`src/rtl/flreq_bank.sv`:
```
// flreq_bank: per-floor cabin and hall-call request latches plus a
// sweep-direction scheduler and nearest-target encoder for an N-floor lift.
// Every state update is qualified by the slow reference tick.
module flreq_bank #(
  parameter int NFLOORS = 8,
  parameter int FLW     = 3
) (
  input  logic               clk,
  input  logic               resetb,
  input  logic               slowref,
  input  logic [NFLOORS-1:0] sw_pulse,
  input  logic [NFLOORS-1:0] up_pulse,
  input  logic [NFLOORS-1:0] dn_pulse,
  input  logic               clr_flreq,
  input  logic [FLW-1:0]     clr_idx,
  input  logic [FLW-1:0]     cur_floor,
  output logic [NFLOORS-1:0] flreq_led,
  output logic [NFLOORS-1:0] up_led,
  output logic [NFLOORS-1:0] dn_led,
  output logic [1:0]         sched_dir,
  output logic               req_here,
  output logic               req_above,
  output logic               req_below,
  output logic [FLW-1:0]     next_floor,
  output logic               next_valid
);

  typedef enum logic [1:0] {
    S_IDLE = 2'b00,
    S_UP   = 2'b01,
    S_DOWN = 2'b10
  } dir_t;

  localparam logic [31:0] NF = 32'(NFLOORS);
  // The top floor has no up-call button and the bottom floor no down-call.
  localparam logic [NFLOORS-1:0] UP_KEEP = ~(NFLOORS'(1) << (NFLOORS - 1));
  localparam logic [NFLOORS-1:0] DN_KEEP = ~NFLOORS'(1);

  logic [NFLOORS-1:0] flreq_reg, flreq_next;
  logic [NFLOORS-1:0] up_reg, up_next;
  logic [NFLOORS-1:0] dn_reg, dn_next;
  dir_t               dir_reg, dir_next;

  logic [NFLOORS-1:0] any_req;
  logic [NFLOORS-1:0] above_mask, below_mask, here_mask, clr_mask;
  logic [NFLOORS-1:0] above_hits, below_hits;
  logic [NFLOORS-1:0] up_clr, dn_clr;
  logic               cur_valid, clr_valid;
  logic [FLW-1:0]     up_pick, dn_pick;

  assign cur_valid = (32'(cur_floor) < NF);
  assign clr_valid = (32'(clr_idx) < NF);

  // Per-floor position masks relative to the cabin and the clear decode.
  // An out-of-range cur_floor is treated as "above every floor".
  for (genvar gi = 0; gi < NFLOORS; gi++) begin : g_mask
    localparam logic [FLW-1:0] IDX = FLW'(gi);
    assign above_mask[gi] = cur_valid && (cur_floor < IDX);
    assign below_mask[gi] = !cur_valid || (cur_floor > IDX);
    assign here_mask[gi]  = cur_valid && (cur_floor == IDX);
    assign clr_mask[gi]   = clr_flreq && clr_valid && (clr_idx == IDX);
  end

  assign any_req    = flreq_reg | up_reg | dn_reg;
  assign above_hits = any_req & above_mask;
  assign below_hits = any_req & below_mask;
  assign req_here   = |(any_req & here_mask);
  assign req_above  = |above_hits;
  assign req_below  = |below_hits;

  // Hall-call clears follow the sweep: only the call in the travel direction
  // is served; in IDLE both are served.
  assign up_clr = (dir_reg == S_DOWN) ? '0 : clr_mask;
  assign dn_clr = (dir_reg == S_UP)   ? '0 : clr_mask;

  // Latch next-state: set from pulses, then clear wins on the same bit.
  always_comb begin
    flreq_next = (flreq_reg | sw_pulse) & ~clr_mask;
    up_next    = (up_reg | up_pulse) & ~up_clr & UP_KEEP;
    dn_next    = (dn_reg | dn_pulse) & ~dn_clr & DN_KEEP;
  end

  // Request latches and sweep state, updated only on slowref.
  always_ff @(posedge clk or negedge resetb) begin
    if (!resetb) begin
      flreq_reg <= '0;
      up_reg    <= '0;
      dn_reg    <= '0;
      dir_reg   <= S_IDLE;
    end else if (slowref) begin
      flreq_reg <= flreq_next;
      up_reg    <= up_next;
      dn_reg    <= dn_next;
      dir_reg   <= dir_next;
    end
  end

  // Sweep direction: keep going while work remains ahead, else reverse, else idle.
  always_comb begin
    dir_next = dir_reg;
    unique case (dir_reg)
      S_IDLE: begin
        if (req_above)      dir_next = S_UP;
        else if (req_below) dir_next = S_DOWN;
        else                dir_next = S_IDLE;
      end
      S_UP: begin
        if (req_above)      dir_next = S_UP;
        else if (req_below) dir_next = S_DOWN;
        else                dir_next = S_IDLE;
      end
      S_DOWN: begin
        if (req_below)      dir_next = S_DOWN;
        else if (req_above) dir_next = S_UP;
        else                dir_next = S_IDLE;
      end
      default: dir_next = S_IDLE;
    endcase
  end

  // Nearest request above (lowest index) and below (highest index).
  always_comb begin
    up_pick = '0;
    dn_pick = '0;
    for (int i = NFLOORS - 1; i >= 0; i--) begin
      if (above_hits[i]) up_pick = FLW'(i);
    end
    for (int i = 0; i < NFLOORS; i++) begin
      if (below_hits[i]) dn_pick = FLW'(i);
    end
  end

  // Target selection for the current sweep; forced to 0 when not valid.
  always_comb begin
    next_floor = '0;
    next_valid = 1'b0;
    unique case (dir_reg)
      S_UP: begin
        next_valid = req_above;
        next_floor = req_above ? up_pick : '0;
      end
      S_DOWN: begin
        next_valid = req_below;
        next_floor = req_below ? dn_pick : '0;
      end
      default: begin
        next_valid = req_here;
        next_floor = req_here ? cur_floor : '0;
      end
    endcase
  end

  assign flreq_led = flreq_reg;
  assign up_led    = up_reg;
  assign dn_led    = dn_reg;
  assign sched_dir = dir_reg;

endmodule

```
`config.mk`:
```
export PLATFORM = ihp-sg13g2
export DESIGN_NAME = flreq_bank
export DESIGN_NICKNAME = d
export VERILOG_FILES = /design/src/rtl/flreq_bank.sv
export SDC_FILE = /design/constraint.sdc
export NUM_CORES = 1
export LEC_CHECK = 0
export BUFFER_PORTS_ARGS = -buffer_cell sg13g2_buf_2
export CORE_AREA = 22 22 88 156
export DETAILED_ROUTE_END_ITERATION = 12
export DIE_AREA = 0 0 110 178
export PLACE_DENSITY = 0.64
export SYNTH_ARGS = -nofsm -noshare
export SYNTH_HDL_FRONTEND = slang
export SYNTH_SLANG_ARGS = --single-unit
export TNS_END_PERCENT = 30
```
`constraint.sdc`:
```
create_clock -name clk -period 1 [get_ports clk]
set_input_delay 0.05 -clock clk [delete_from_list [all_inputs] [get_ports clk]]
set_output_delay 0.05 -clock clk [all_outputs]
set_load 0.005 [all_outputs]
```
# Word-level counts from Yosys, hierarchy flattened
# Index checks and enable logic that the tools add are counted.
[word_totals]
ff_bits = 24
wordCells = 90
[classes]
order_cmp = 14
eq_ne = 16
muxes = 27
bitwise = 14
n_reduce_logical = 15
[op_table]
columns = ["op", "count"]
rows = [
  ["two-way mux 3 bit", 17],
  ["bitwise AND 8 bit", 4],
  ["equality test 3 bit (second input constant)", 8],
  ["OR 8 bit", 3],
  ["OR reduction 8 bit", 3],
  ["inverter 8 bit", 2],
  ["equality test 3 x 2 -> 1 bit (second input constant)", 4],
  ["< comparator 3 bit (second input constant)", 4],
  ["greater-than comparator 3 bit (second input constant)", 3],
  ["bitwise AND 8 x 7 -> 8 bit", 1],
  ["logical AND 1 bit", 8],
  ["two-way mux 8 bit", 1],
  ["OR 8 x 7 -> 8 bit", 1],
  ["bitwise AND 7 bit", 1],
  ["two-way mux 7 bit", 1],
  ["inverter 7 bit", 1],
  ["OR 7 bit", 1],
  ["equality test 3 x 1 -> 1 bit (second input constant)", 2],
  ["greater-than comparator 3 x 1 -> 1 bit (second input constant)", 2],
  ["greater-than comparator 3 x 2 -> 1 bit (second input constant)", 2],
  ["zero test 3 bit", 2],
  ["< comparator 3 x 2 -> 1 bit (second input constant)", 2],
  ["two-way mux 2 bit", 3],
  ["one-hot mux 3 bit (2 select lines)", 1],
  ["8 further kinds", 9],
]

# Depth between registers and ports, before layout
[logic_depth]
word_depth = 13
depth_mapped = 7
ltp_nobuf = 6

# Least setup slack after synthesis
# OpenSTA, ideal clock, no wires.
[synth_path]
kind = "reg2reg"
from = "register flreq_reg[4] (netlist: flreq_led[4])"
to = "register dir_reg[0] (netlist: sched_dir[0])"
arrival_ps = 1017
required_time_ps = 883
slack_ps = -134
path_stages_with_launch = 7
synth_period_minus_slack_ps = 1134
path_cell_list = "dfrbpq_1 -> or3_1 -> buf_8 -> a221oi_1 -> nand3b_1 -> o21ai_1 -> a21o_1"
[synth_via]
word_cells_on_any_way = 10
cone_classes = "mux: 4; bitwise: 4; reduce/logical: 2"
[synth_lines]
columns = ["element", "line", "rtl"]
rows = [
  ["from (decl)", "39", "logic [NFLOORS-1:0] flreq_reg, flreq_next;"],
  ["from (signal assigned)", "91", "flreq_reg <= flreq_next;"],
  ["OR 8 x 7 -> 8 bit", "64", "assign any_req = flreq_reg | up_reg | dn_reg;"],
  ["OR 8 bit", "64", ""],
  ["bitwise AND 8 x 7 -> 8 bit", "66", "assign below_hits = any_req & below_mask;"],
  ["OR reduction 8 bit", "69", "assign req_below = |below_hits;"],
  ["named net req_below", "23", "output logic req_below,"],
  ["two-way mux 2 bit", "113", "if (req_below) dir_next = S_DOWN;"],
  ["one-hot mux 2 bit (2 select lines)", "101", "unique case (dir_reg)"],
  ["to (signal assigned)", "94", "dir_reg <= dir_next;"],
  ["to (decl)", "42", "dir_t dir_reg, dir_next;"],
]
# The timed path passes the listed nets, and every way through them passes these cells.
# A chain may end at the register's enable or synchronous reset.

# Final worst setup path
[layout_path]
from = "register dn_reg[4] (netlist: dn_led[4])"
to = "output port next_valid"
[layout_via]
elab_chain_len = 4
word_cells_on_any_way = 8
cone_classes = "mux: 1; bitwise: 4; reduce/logical: 3"
[layout_rtl]
columns = ["element", "line", "rtl"]
rows = [
  ["from (decl)", "41", "logic [NFLOORS-1:0] dn_reg, dn_next;"],
  ["from (signal assigned)", "93", "dn_reg <= dn_next;"],
  ["OR 8 bit *", "64", ""],
  ["bitwise AND 8 bit, or another cell as far along", "67", "assign req_here = |(any_req & here_mask);"],
  ["OR reduction 8 bit, on equally long branches", "67, 68, 69", ""],
  ["one-hot mux 1 bit (2 select lines) *", "137", "unique case (dir_reg)"],
  ["to (decl)", "25", "output logic next_valid"],
]
# Every way passes the cells marked *; elsewhere a longest branch is shown, timed or not.

==> impl.org <==
** Drt
- In the final routing, the length of wire on Metal2 measures 4167 µm.
- Metal4 Routed Length :: 357 µm
- Metal3 wire length :: 4015 µm
- The detailed router finished its first iteration with 80 violations.
- Vias per cell :: 5.660
- The final route contains 2015 vias.
- After detailed routing, the number of remaining DRC violations is 0.
- DRT Pass-1 Iters :: 4
- Dividing the detail-routed wire length by the instance count gives 23.99 µm.
- Final ANT Viol Nets :: 0
- Total length of routed wires :: 8541 µm
- Top routing layer in use :: Metal4

** Status
- Failing checks :: setup timing
- Run status :: complete, but fails checks

** Placed design
- Final weighted congestion of routability-driven global placement :: 0.5737
- Once detailed placement completed, the half-perimeter wirelength came to 7170 µm.
- Buffers placed on the I/O ports in this run total 62.

** Setup path
- Element type at the critical path end :: output pin
- Data on the critical path is required at its endpoint by 950 ps.
- Data arrives at the worst endpoint at 1300 ps.
- Of all nets on the critical path, the largest fanout is 2.
- The worst setup path is launched from a flop.
- Classification of the worst setup path :: flop to output pin
- Setup slack on the worst reg-to-reg path comes out at -270 ps.

** CTS
- CTS built an H-tree with a depth of 2.
- Hold Buf Count CTS :: 0
- The tree is rooted in a buf_4.
- TritonCTS built the clock tree.
- Clock latency at the later pin of the worst-skew pair :: 190 ps
- Clock-pin slew was measured on the worst setup and hold paths at 50 ps.
- TritonCTS sink count :: 24
- Counting along the longest clock path gives a buffer depth of 2.
- In this run, CTS created clock tree buffers numbering 5.

** Die
- The die covers 0.01958 mm².
- Overall die height :: 178 µm
- The flow inserted 0 tap cells.
- Standard cell core area :: 0.008700 mm²
- Once the floorplan was initialized, standard cells occupied 32.58% of the core.
- I/O pin count :: 67
- Row generation in the floorplan step produced 35 rows.
- In this run the horizontal extent of the chip is 110 µm.

** Power
- Largest vdd supply drop :: 4.068 mV
- Areal power density over the cells :: 517.5 mW/mm²
- Summed over all cells, the static leakage comes to 300.8 nW.

** Layout
- Across the whole layout, storage elements account for 0.001183 mm².
- Growth of design area from synthesis to finish :: 46.41%
- Multi-input combinational cell area :: 0.001548 mm²
- 0 antenna diodes ended up in the layout.
- Of the cells placed in the final design, the portion with a size suffix greater than 1 is 27.81%.
- Number of nets at the end of the flow :: 390
- Counting the fill cells in the layout gives 561.

** Global route
- The number of global-route vias before repair is 2073.
- The first global-routing pass estimated 13320 µm of wire.
- Maximum number of pins on one net before global-route repair :: 9
- The initial antenna violation count was 0.
- Combined global-route utilization of all metal layers :: 6.164%
- After global routing the overflow that remains totals 0.

** Synth
- By area, the combinational part of the netlist is dominated by simple AND/OR/NAND/NOR gates.
- Count of unique library cells instantiated by Yosys :: 26
- After technology mapping, the gate count stands at 203.
- Sequential elements use 41.49% of the synthesized area.
- The synthesized netlist occupies a cell area of 0.002834 mm².
- Among all flip-flop cells after synthesis, the most frequent one is dfrbpq_1.
- Synthesized-area fraction occupied by xor and xnor cells :: 0%
- Cell taking the most area after synthesis :: dfrbpq_1
- Averaged over all synthesized cells, the footprint is 13.96 µm².
- Leading cell type by number of instances after synthesis :: a21oi_1
- By area the synthesized netlist is led by dfrbpq_1 41%, a21oi_1 17%, nor2_1 5.9%.
- Summing the areas of all and, or, nand and nor instances in the mapped netlist gives 27.02% of the synthesized area.
- Yosys warns :: 1
- Synthesis inferred 24 register bits.
- Proportion of synthesized area in mux cells :: 0%
- Most frequent cells after synthesis :: 52 x a21oi_1, 24 x dfrbpq_1, 23 x nor2_1
- Summed over its instances, the top area cell type makes up 41.49% of the synthesized netlist area.
- Complex-gate fraction of the synthesized area :: 26.50%

** Timing
- Setup violations remaining at the end of the flow were counted as 16.
- Setup Total Neg Slack :: -2618 ps
- The number of pins exceeding their max-slew limit in the final report is 0.
- After layout, the minimum clock period comes to 1348 ps.
- In the post-route analysis, the smallest setup slack over all paths is -348.4 ps.
- Post-route fraction of the period consumed by the critical path :: 134.8%
- RSZ-0062 raised after global routing :: true
- Maximum clock frequency :: 741.6 MHz
- Across the routed clock network, the largest skew measured is 2.820 ps.
- The max-fanout violation count is 0.
- In this run the tightest slew margin relative to its limit is 84.78%.
- Count of endpoints failing hold in the final timing report :: 0
- At the pin with the least slew margin, the transition time is 381.7 ps.
- Hold timing on the final database bottoms out at a slack of 38.26 ps.

** Run
- Count of maximum capacitance violations :: 0

** Min path
- The tightest min-delay check is of the input pin to flop type.
## per-stage QoR
step                      setup slack [ps]  area [µm²]  std cells  power [W]  util (%)
after detailed placement            -184.5        3945        341   0.001743     45.34
after global placement              -111.1        3945        341   0.001734     45.34
final                               -348.4        4150        356   0.002147     47.70
after floorplan                     -116.9        2845        204   0.001492         -
after CTS                           -331.0        4099        356   0.002152     47.11
after global routing                -424.2        4150        356   0.002241     47.70
## sequential cells by signal, summed over array words and instances, names as in the netlist
signal,count
flreq_led,8
dn_led,7
up_led,7
sched_dir,2
## cells in the final DEF (no fill, tap or decap), drive strengths merged
cell and count:
a21o 2, a21oi 52, a221oi 5, a22oi 5
and2 2, buf 162, dfrbpq 24, inv 7
nand2 12, nand2b 9, nand3 5, nand3b 3
nand4 4, nor2 23, nor2b 5, nor3 13
nor4 1, o21ai 14, or2 3, or3 3
tielo 2
## where the power goes
group	total (W)	switching, W	internal [W]
clock network	0.000405	0.000198	0.000207
registers	0.00131	0.0000305	0.00128
logic	0.000429	0.000226	0.000203
total	0.00215	0.000454	0.00169
## critical path, cell delays in order, from the launching register on
cell and delay [ps]:
dfrbpq_2 190, buf_1 70, or3_1 170, a221oi_1 170, nand3b_1 160, buf_1 120, inv_1 50, a221oi_1 70
buf_2 110
## worst paths after layout
check,from,end,depth (start not counted)
max in group asynchronous,resetb,dn_led[4],2
max reg2reg,dn_led[4],sched_dir[0],8
min reg2reg,dn_led[7],dn_led[7],3
min in group asynchronous,resetb,sched_dir[1],1
max,dn_led[4],next_valid,8
min,up_pulse[2],up_led[2],3
## what timing repair did
action | 4_1_cts | 5_1_grt
gates resized for setup | 3 | 12
setup buffers | 8 | 3
setup endpoints to repair | 12 | 20
pin swaps | 10 | 11
hold endpoints to repair | 0 | 0
## per-layer routing
metal | GRT usage, % | up-vias
Metal1 | - | 1055
Metal2 | 15.11 | 896
Metal3 | 9.907 | 64
Metal4 | 0.4056 | 0
Metal5 | 0 | -
## logic make-up after synthesis
family,after synthesis
flip-flops,24
AND/OR/NAND/NOR,83
AO/OA/AOI/OAI,78
other,1
buffers and inverters,17
## area by class of cell
class	instances	share of cell area, %
Timing Repair Buffer	155	30.83
Sequential cell	24	28.51
Multi-Input combinational cell	161	37.30
Clock buffer	7	2.099
Inverter	7	0.9182
Tie cell	2	0.3498
(Power assumes the default switching activity.)
